### config.mk
export PLATFORM = asap7
export DESIGN_NAME = seq_src_task_2_flat
export DESIGN_NICKNAME = d
export VERILOG_FILES = /design/src/rtl/seq_src_task_2_if.sv /design/src/rtl/seq_src_task_2.sv /design/src/flat_wrapper.sv
export SDC_FILE = /design/constraint.sdc
export NUM_CORES = 1
export LEC_CHECK = 0
export ABC_AREA = 1
export BUFFER_PORTS_ARGS = -buffer_cell BUFx2_ASAP7_75t_R
export CORE_MARGIN = 1.2
export CORE_UTILIZATION = 25
export CORNER = WC
export DETAILED_ROUTE_END_ITERATION = 6
export GPL_TIMING_DRIVEN = 0
export PLACE_DENSITY = 0.46
export SETUP_SLACK_MARGIN = 30.0
export SLEW_MARGIN = 40
export SYNTH_ARGS = -nofsm -noshare
export SYNTH_HDL_FRONTEND = slang
export SYNTH_SLANG_ARGS = --single-unit
### constraint.sdc
# times in ps, capacitances in fF
create_clock -name clk -period 856 [get_ports clk]
set_input_delay 85.6 -clock clk [delete_from_list [all_inputs] [get_ports clk]]
set_output_delay 85.6 -clock clk [all_outputs]
set_load 1 [all_outputs]
### src/rtl/seq_src_task_2_if.sv
// Pattern-offer channel for the serial pattern source: pattern word, length,
//   repeat count and abort travel with a valid/ready handshake.
// Ports: master drives the pattern side, slave (the source block) returns pat_ready.
interface seq_src_task_2_if #(
    parameter int PATTERN_W = 24
) ();
    localparam int LEN_W = $clog2(PATTERN_W + 1);

    logic                 pat_valid;
    logic                 pat_ready;
    logic [PATTERN_W-1:0] pat_data;
    logic [LEN_W-1:0]     pat_len;
    logic [7:0]           rep_cnt;
    logic                 abort;

    modport master (
        output pat_valid,
        output pat_data,
        output pat_len,
        output rep_cnt,
        output abort,
        input  pat_ready
    );

    modport slave (
        input  pat_valid,
        input  pat_data,
        input  pat_len,
        input  rep_cnt,
        input  abort,
        output pat_ready
    );
endinterface

### src/rtl/seq_src_task_2.sv
// Serial pattern source: shifts an accepted pattern word out MSB first, with repeat/loop and abort.
// Latency: first bit on 'out' one cycle after acceptance; each bit held BIT_CYCLES cycles.
// Backpressure: pat_ready is high only in IDLE (including the done cycle); abort blocks acceptance.
// Ports: clk, reset (sync, active-high); pat_if (slave: pattern/len/rep/abort in, pat_ready out);
//   out / out_valid / busy / done are registered serial-side outputs.
module seq_src_task_2 #(
    parameter int   PATTERN_W  = 24,
    parameter int   BIT_CYCLES = 1,
    parameter logic IDLE_LEVEL = 1'b0
) (
    input  logic               clk,
    input  logic               reset,
    seq_src_task_2_if.slave    pat_if,
    output logic               out,
    output logic               out_valid,
    output logic               busy,
    output logic               done
);
    localparam int LW = $clog2(PATTERN_W + 1);
    localparam int CW = (BIT_CYCLES > 1) ? $clog2(BIT_CYCLES) : 1;

    typedef enum logic {
        S_IDLE  = 1'b0,
        S_SHIFT = 1'b1
    } state_t;

    state_t               state_q,     state_d;
    logic [PATTERN_W-1:0] pat_q,       pat_d;      // original word, reloaded each pass
    logic [PATTERN_W-1:0] sh_q,        sh_d;       // sh_q[MSB] is the bit currently on 'out'
    logic [LW-1:0]        len_q,       len_d;
    logic [LW-1:0]        bit_q,       bit_d;
    logic [CW-1:0]        cyc_q,       cyc_d;
    logic [7:0]           pass_q,      pass_d;     // passes remaining, including current one
    logic                 loop_q,      loop_d;     // rep_cnt was 0: repeat until abort
    logic                 out_q,       out_d;
    logic                 out_valid_q, out_valid_d;
    logic                 busy_q,      busy_d;
    logic                 done_q,      done_d;

    logic [LW-1:0]        len_eff;
    logic                 accept;
    logic                 bit_end;
    logic                 pass_end;

    // Zero or out-of-range length means "whole word".
    assign len_eff  = ((pat_if.pat_len == '0) || (pat_if.pat_len > LW'(PATTERN_W)))
                      ? LW'(PATTERN_W) : pat_if.pat_len;
    assign accept   = (state_q == S_IDLE) && pat_if.pat_valid && !pat_if.abort;
    assign bit_end  = (cyc_q == CW'(BIT_CYCLES - 1));
    assign pass_end = (bit_q == (len_q - LW'(1)));

    assign pat_if.pat_ready = (state_q == S_IDLE);
    assign out              = out_q;
    assign out_valid        = out_valid_q;
    assign busy             = busy_q;
    assign done             = done_q;

    always_comb begin
        state_d     = state_q;
        pat_d       = pat_q;
        sh_d        = sh_q;
        len_d       = len_q;
        bit_d       = bit_q;
        cyc_d       = cyc_q;
        pass_d      = pass_q;
        loop_d      = loop_q;
        out_d       = IDLE_LEVEL;
        out_valid_d = 1'b0;
        busy_d      = 1'b0;
        done_d      = 1'b0;

        case (state_q)
            S_IDLE: begin
                if (accept) begin
                    state_d     = S_SHIFT;
                    pat_d       = pat_if.pat_data;
                    sh_d        = pat_if.pat_data;
                    len_d       = len_eff;
                    bit_d       = '0;
                    cyc_d       = '0;
                    pass_d      = pat_if.rep_cnt;
                    loop_d      = (pat_if.rep_cnt == 8'd0);
                    out_d       = pat_if.pat_data[PATTERN_W-1];
                    out_valid_d = 1'b1;
                    busy_d      = 1'b1;
                end
            end

            S_SHIFT: begin
                if (pat_if.abort) begin
                    // Truncate immediately; no done pulse.
                    state_d = S_IDLE;
                    bit_d   = '0;
                    cyc_d   = '0;
                    pass_d  = '0;
                    loop_d  = 1'b0;
                end else begin
                    out_d       = sh_q[PATTERN_W-1];
                    out_valid_d = 1'b1;
                    busy_d      = 1'b1;
                    if (!bit_end) begin
                        cyc_d = cyc_q + CW'(1);
                    end else begin
                        cyc_d = '0;
                        if (!pass_end) begin
                            bit_d = bit_q + LW'(1);
                            sh_d  = sh_q << 1;
                            out_d = sh_q[PATTERN_W-2];
                        end else if (loop_q || (pass_q > 8'd1)) begin
                            // Seamless wrap: MSB follows the last bit with no gap.
                            bit_d  = '0;
                            sh_d   = pat_q;
                            out_d  = pat_q[PATTERN_W-1];
                            pass_d = loop_q ? pass_q : (pass_q - 8'd1);
                        end else begin
                            state_d     = S_IDLE;
                            bit_d       = '0;
                            pass_d      = '0;
                            out_d       = IDLE_LEVEL;
                            out_valid_d = 1'b0;
                            busy_d      = 1'b0;
                            done_d      = 1'b1;
                        end
                    end
                end
            end

            default: state_d = S_IDLE;
        endcase
    end

    always_ff @(posedge clk) begin
        if (reset) begin
            state_q     <= S_IDLE;
            pat_q       <= '0;
            sh_q        <= '0;
            len_q       <= '0;
            bit_q       <= '0;
            cyc_q       <= '0;
            pass_q      <= '0;
            loop_q      <= 1'b0;
            out_q       <= IDLE_LEVEL;
            out_valid_q <= 1'b0;
            busy_q      <= 1'b0;
            done_q      <= 1'b0;
        end else begin
            state_q     <= state_d;
            pat_q       <= pat_d;
            sh_q        <= sh_d;
            len_q       <= len_d;
            bit_q       <= bit_d;
            cyc_q       <= cyc_d;
            pass_q      <= pass_d;
            loop_q      <= loop_d;
            out_q       <= out_d;
            out_valid_q <= out_valid_d;
            busy_q      <= busy_d;
            done_q      <= done_d;
        end
    end
endmodule
### src/flat_wrapper.sv
// flat-port wrapper written by rule: the top's interface ports become plain ports
module seq_src_task_2_flat 
#(
    parameter int   PATTERN_W  = 24,
    parameter int   BIT_CYCLES = 1,
    parameter logic IDLE_LEVEL = 1'b0
)
  (clk, reset, out, out_valid, busy, done, pat_if_pat_valid, pat_if_pat_data, pat_if_pat_len, pat_if_rep_cnt, pat_if_abort, pat_if_pat_ready);
  seq_src_task_2_if #(.PATTERN_W(PATTERN_W)) pat_if_i ();
  input  logic clk;
  input  logic reset;
  output logic out;
  output logic out_valid;
  output logic busy;
  output logic done;
  input wire logic [$bits(pat_if_i.pat_valid)-1:0] pat_if_pat_valid;
  input wire logic [$bits(pat_if_i.pat_data)-1:0] pat_if_pat_data;
  input wire logic [$bits(pat_if_i.pat_len)-1:0] pat_if_pat_len;
  input wire logic [$bits(pat_if_i.rep_cnt)-1:0] pat_if_rep_cnt;
  input wire logic [$bits(pat_if_i.abort)-1:0] pat_if_abort;
  output wire logic [$bits(pat_if_i.pat_ready)-1:0] pat_if_pat_ready;
  assign pat_if_i.pat_valid = pat_if_pat_valid;
  assign pat_if_i.pat_data = pat_if_pat_data;
  assign pat_if_i.pat_len = pat_if_pat_len;
  assign pat_if_i.rep_cnt = pat_if_rep_cnt;
  assign pat_if_i.abort = pat_if_abort;
  assign pat_if_pat_ready = pat_if_i.pat_ready;
  seq_src_task_2 #(.PATTERN_W(PATTERN_W), .BIT_CYCLES(BIT_CYCLES), .IDLE_LEVEL(IDLE_LEVEL)) u_core (.clk(clk), .reset(reset), .pat_if(pat_if_i), .out(out), .out_valid(out_valid), .busy(busy), .done(done));
endmodule
==> results of run 1 <==
==> cell type report <==
type                       count  area (um2)
buffer                        44        3.30
sequential                    69        20.1
clock inverter                 1       0.102
fill                        1263         188
clock buffer                  14        1.76
multi-input combinational    369        40.3
timing repair buffer          44        3.21
tap                          120        3.50
inverter                      79        3.50
==> state kept, by name, summed over array words and instances (netlist names) <==
signal,cells
u_core.state_q,1
u_core.pass_q,8
u_core.pat_q,24
u_core.sh_q,23
u_core.loop_q,1
u_core.done,1
u_core.len_q,5
u_core.bit_q,5
u_core.out,1
==> cell families (layout without fill, tap and decap cells) <==
logic type | count (synthesis) | in the layout | synth area share (%)
AOI/OAI and AO/OA | 196 | 196 | 32.6
xor gates and xnor gates | 13 | 13 | 3.13
and+or+nand+nor | 160 | 160 | 24.3
buffers and inverters | 123 | 182 | 10.1
DFF | 69 | 69 | 29.9
==> worst min-delay path by stage <==
| stage | cells past startpoint | slack (ps) | to | start |
|---|---|---|---|---|
| floorplan | 1 | 86 | u_core.len_q[4] | u_core.len_q[4] |
| global placement | 1 | 88 | u_core.len_q[4] | u_core.len_q[4] |
| detailed placement | 1 | 88 | u_core.len_q[4] | u_core.len_q[4] |
| CTS | 2 | 22 | u_core.pat_q[17] | pat_if_pat_data[17] |
| global route | 2 | 17 | u_core.pat_q[17] | pat_if_pat_data[17] |
| finish | 2 | 26 | u_core.pat_q[17] | pat_if_pat_data[17] |
==> critical path, stage by stage (launching register included) <==
cell and delay, ps:
DFFHQNx1 88, BUFx2 61, AND3x1 55, BUFx2 63
AO21x1 38, BUFx2 44, INVx1 21, NAND2x1 44
BUFx2 75, OAI21x1 29, NOR2x1 21
==> per-stage QoR <==
step                      power, uW  hold slack (ps)  setup slack (ps)  area (um2)
after floorplan                 148             85.7               353        67.2
after global placement          159             88.3               287        73.9
after detailed placement        160             88.5               285        73.9
after CTS                       216             21.5               284        75.8
after global routing            222             17.0               262        75.8
final                           214             25.9               289        75.8
==> per-layer routing <==
layer	track usage (%)	vias up	part of all wire, %
M1	-	1931	-
M2	12.5	2590	44
M3	10.9	144	48
M4	1.98	33	5.4
M5	1.15	0	2.2
M6	0	0	0
M7	0	-	0
==> placed cells by master, fill, tap and decap left out, types with 3 or more instances in the layout <==
cell,synthesis,layout
NOR2x1,58,58
OA211x2,5,5
NOR3x1,3,3
NAND3x1,23,23
OAI21x1,75,75
BUFx3,6,6
DFFHQNx1,69,69
BUFx10,0,3
BUFx2,38,82
OR3x1,4,4
AO21x1,15,15
AND3x1,5,5
AOI21x1,42,42
AO32x1,4,4
BUFx4,0,9
INVx1,77,77
XOR2x2,9,9
AND2x2,6,6
NAND2x1,52,52
OA21x2,50,50
XNOR2x2,3,3
==> power breakdown <==
group          internal, uW  total [uW]  switching (uW)  leakage (uW)
logic                  26.4        69.0            42.0         0.592
registers              84.2        87.3            2.87         0.188
clock network          30.1        58.0            27.8        0.0331
total                   141         214            72.7         0.812
==> reports/qor.csv, run 1 <==
metric,value,unit
final.setup.tns,0,ps
synth.most_common_cell,INVx1,
clk_latency,93,ps
nets,657,
wl_m4,82,um
syn_inst,561,
synth_area_leaders,"DFFHQNx1, OAI21x1, OA21x2",
cts_root_buf,BUFx4,
via_count,4698,
layout_worst_path_cycle_share,66.2,%
gr-total-overflow,0,
yosys_warnings,1,
crit_path_max_fanout,10,
hold_path.class,input pin to flip-flop,
synth.distinct_cells,31,
outcome,completed,
report.final.hold_viol_count,0,
grt_pass1_vias,4657,
synth_area,67.2,um2
peakVddDrop,793,uV
cp_data_required_time,928,ps
maxCapViolations,0,
start_kind,flip-flop,
postRouteWirelength,1520,um
portBuffers,44,
endpoint_kind,flip-flop,
drtIter0Drc,41,
cts_sinks,69,
r2r_start,u_core.state_q,
cts_setup_buffers,0,
cts_buffers,9,
synth_top_area_share,29.9,%
grt_setup_unrepaired,no,
slew_viol_final,0,
grtUsageTotal,5.44,%
synth_ff_type,DFFHQNx1,
synth_seq_cells,69,
r2r_slack,289,ps
cts_resized,0,
skew,5.71,ps
grt_pass1_wl,2390,um
r2r_cells,10,
worstSetupStartpoint,u_core.state_q,
hpwl,1110,um
utilization,28.7,%
cts_buffer_depth,2,
maxClockFrequency,1760,MHz
die_x,18.8,um
dieArea,353,um2
dpl.cell_count,725,
netlist.top_cell.by_area,DFFHQNx1,
cts_tree,built,
globalplace.congestion,0.539,
dr.pass1.iters,4,
wl_m2,667,um
yosysSeqAreaShare,29.9,%
drive_gt1_share,29.4,%
grt_max_degree,12,
wl_per_cell,2.05,um
syn_nets,602,
cp.arrival,639,ps
dr_wl_m3,734,um
die_y,18.8,um
min_period,567,ps
r2r-end,u_core.sh_q[7],
maxSlewHeadroom,60.6,%
ios,46,
clk_pin_slew,37,ps
row_count,60,
start_util,25.4,%
cp-endpoint,u_core.sh_q[7],
p_leak,0.812,uW
syn_avg_cell_area,0.120,um2
area_delta_synth_final,12.8,%
crit_type,flip-flop to flip-flop,
finalSetupViolCount,0,
async_flop_share,0,%
ant_nets,0,
cts_hold_buf,0,
via_per_inst,6.35,
p_per_area,2830,mW/mm2
route.detailed.drc,0,
htreeDepth,3,
core-area,264,um2
insertedDiodeCount,0,
synthTopCellsByCount,"INVx1, OAI21x1, DFFHQNx1",
max_slew.worst_pin.slew,126,ps
final_cell_count_no_fill,740,
No activity file was read; power rests on OpenSTA's default activity.
==> run 2: changes to the inputs <==
ABC_AREA = 0   (was 1)
PLACE_DENSITY = 0.48   (was 0.46)
clock period = 500 ps   (was 856 ps; I/O delays follow)
==> run 2 against run 1 <==
Against the previous run:
- the run now ends with negative setup slack unresolved
- critical path depth shrank 2
- maximum frequency grew 12%
- total power grew 53%
- critical path type unchanged
- critical endpoint is now u_core.sh_q[18]
- highest routed layer unchanged
==> reports/qor.csv, run 2 <==
metric,value,unit
outcome,finished with violations,
violations,negative setup slack,
drive_gt1_share,49.7,%
via_per_inst,6.82,
yosysSeqAreaShare,31.4,%
r2r-end,u_core.sh_q[18],
grt_pass1_wl,2360,um
wl_per_cell,2.22,um
r2r_slack,-6,ps
cts_buffer_depth,2,
grtUsageTotal,5.45,%
start_util,25.7,%
hold_path.class,input pin to flip-flop,
finalSetupViolCount,20,
top_register,u_core.pat_q,
cts_sinks,69,
grt_max_degree,12,
syn_inst,507,
yosys_warnings,1,
synth_top_area_share,31.4,%
clk_latency,92,ps
switching_share,28.8,%
row_count,58,
core-area,249,um2
ios,46,
largest_reg_flops,24,
nFillCells,1156,
gr-total-overflow,0,
min_period,506,ps
htreeDepth,3,
cpMostUsedCell,BUFx6f,
ant_nets,0,
portBuffers,45,
die_y,18.4,um
syn_nets,548,
cts_root_buf,BUFx4,
clk_pin_slew,35,ps
cp_data_required_time,590,ps
final_common_cell,BUFx2,
slew_viol_final,0,
hpwl,1110,um
final_cell_count_no_fill,693,
pwr-share-clk,27.1,%
synth.most_common_cell,OA211x2,
reg_top3,"u_core.pat_q: 24 flops, u_core.sh_q: 23 flops, u_core.pass_q: 8 flops",
utilization,29.4,%
critical_path.top_delay_family,simple AND/OR/NAND/NOR gates,
grt_setup_unrepaired,yes,
insertedDiodeCount,0,
peakVddDrop,1440,uV
finalWorstSetupSlack,-6.06,ps
synth_area,64.1,um2
area_delta_synth_final,14.4,%
grt_pass1_vias,4523,
cts_buffers,9,
p_per_area,4480,mW/mm2
max_slew.worst_pin.slew,115,ps
holdPathEnd,u_core.loop_q,
path_cells,"AND3x4, AND4x2, AOI211x1, OR4x2, BUFx6f, AO21x1, OA211x2, BUFx6f",
die_x,18.4,um
maxSlewHeadroom,63.9,%
final_cell_mix,"BUFx2, OA211x2, DFFHQNx1",
hold_depth,3,
globalplace.congestion,0.521,
pre_cts_slack,-21.0,ps
hp-start,pat_if_rep_cnt[4],
report.final.hold_viol_count,0,
dieArea,339,um2
critPathSlowestCell,DFFHQNx1,
synthTopCellsByCount,"OA211x2, DFFHQNx1, BUFx2",
start_kind,flip-flop,
via_count,4726,
postRouteWirelength,1540,um
layout_worst_path_cycle_share,101,%
synth.distinct_cells,44,
endpoint_kind,flip-flop,
nets,613,
p_seq_share,45.3,%
synth_seq_cells,69,
drtIter0Drc,155,
cpPeakStageDelay,105,ps
crit_path_max_fanout,10,
dpl.cell_count,668,
worst-path-buf-inv,2,
async_flop_share,0,%
maxCapViolations,0,
dr.pass1.iters,4,
netlist.top_cell.by_area,DFFHQNx1,
r2r_start,u_core.len_q[1],
skew,6.47,ps
syn_avg_cell_area,0.126,um2
synth_area_leaders,"DFFHQNx1, OA211x2, BUFx2",
maxClockFrequency,1980,MHz
route.detailed.drc,0,
multi_input_area,33.6,um2
pwr-share-comb,27.6,%
cp.arrival,597,ps
seq_area,20.1,um2
cts_tree,built,
power.switching,94.7,uW
r2r_cells,8,
crit_type,flip-flop to flip-flop,
p_int,233,uW
p_leak,0.931,uW
synth_ff_type,DFFHQNx1,
run 2: cell count changes after synthesis, sizes merged, moves of 19 or more:
cell,change
OA211,+74
OAI21,-73
BUF,+49
OA21,-42
AOI21,-38
INV,-37
NAND3,-23
AO221,+22
NAND2,-21
AO21,+19
run 2: how the worst max path moves through the flow:
stage                          from               to  slack [ps]  cells after the start
CTS                 u_core.len_q[2]  u_core.sh_q[18]          -6                      8
floorplan           u_core.len_q[0]  u_core.sh_q[10]           9                      8
detailed placement  u_core.len_q[0]  u_core.sh_q[18]         -21                      8
global placement    u_core.len_q[0]  u_core.sh_q[19]         -25                      8
finish              u_core.len_q[1]  u_core.sh_q[18]          -6                      8
global route        u_core.len_q[2]  u_core.sh_q[18]         -21                      8
run 2: power groups by stage:
stage               Combinational, uW  Clock [uW]  Sequential [uW]
CTS                              90.7        91.9              149
global placement                 87.8           0              154
detailed placement               88.1           0              154
floorplan                        73.3           0              153
finish                           90.6        89.1              149
global route                     95.3        95.9              150
run 2: area by class of cell:
class                      instances  area share (%)
timing repair buffer              54            5.37
sequential                        69            27.4
tap                              116            4.61
inverter                          42            2.54
clock buffer                      14            2.05
clock inverter                     2           0.238
buffer                            93            12.0
multi-input combinational        303            45.8
run 2: cells by family after synthesis:
kind of cell	count (synthesis)	share of synthesized area (%)
compound gates	172	32.2
xor+xnor	10	2.52
buf+inv	135	16.3
flops	69	31.4
simple gates	121	17.6
run 2: through the flow:
step	hold WS, ps	cell area [um2]	power [uW]	TNS [ps]
finish	7.59	73.4	329	-50.2
global route	0.489	73.4	341	-346
CTS	0.403	73.2	332	-40.9
detailed placement	97.8	70.8	242	-384
global placement	95.4	70.8	242	-458
floorplan	70.9	64.2	227	0
run 2: worst min-delay path: cells and delay by family:
kind                   cells  cell delay (ps)
buffers and inverters      1               21
AOI/OAI and AO/OA          1               15
and+or+nand+nor            1               36
run 2: what timing repair did:
| item | in CTS | in global routing |
|---|---|---|
| pin swaps | 11 | 1 |
| resized for setup | 8 | 2 |
| endpoints found under the hold margin | 1 | 1 |
| hold buffers | 1 | 1 |
| setup buffers | 7 | 0 |
| cloned | 0 | 0 |
| setup endpoints to repair | 37 | 32 |
run 2: layer usage:
metal / wire, um / global-route usage, % / up-vias
M6: 0 / 0 / 0
M1: - / - / 1889
M4: 89 / 1.81 / 34
M3: 745 / 11.1 / 205
M5: 40 / 1.27 / 0
M7: 0 / 0 / -
M2: 664 / 12.4 / 2598
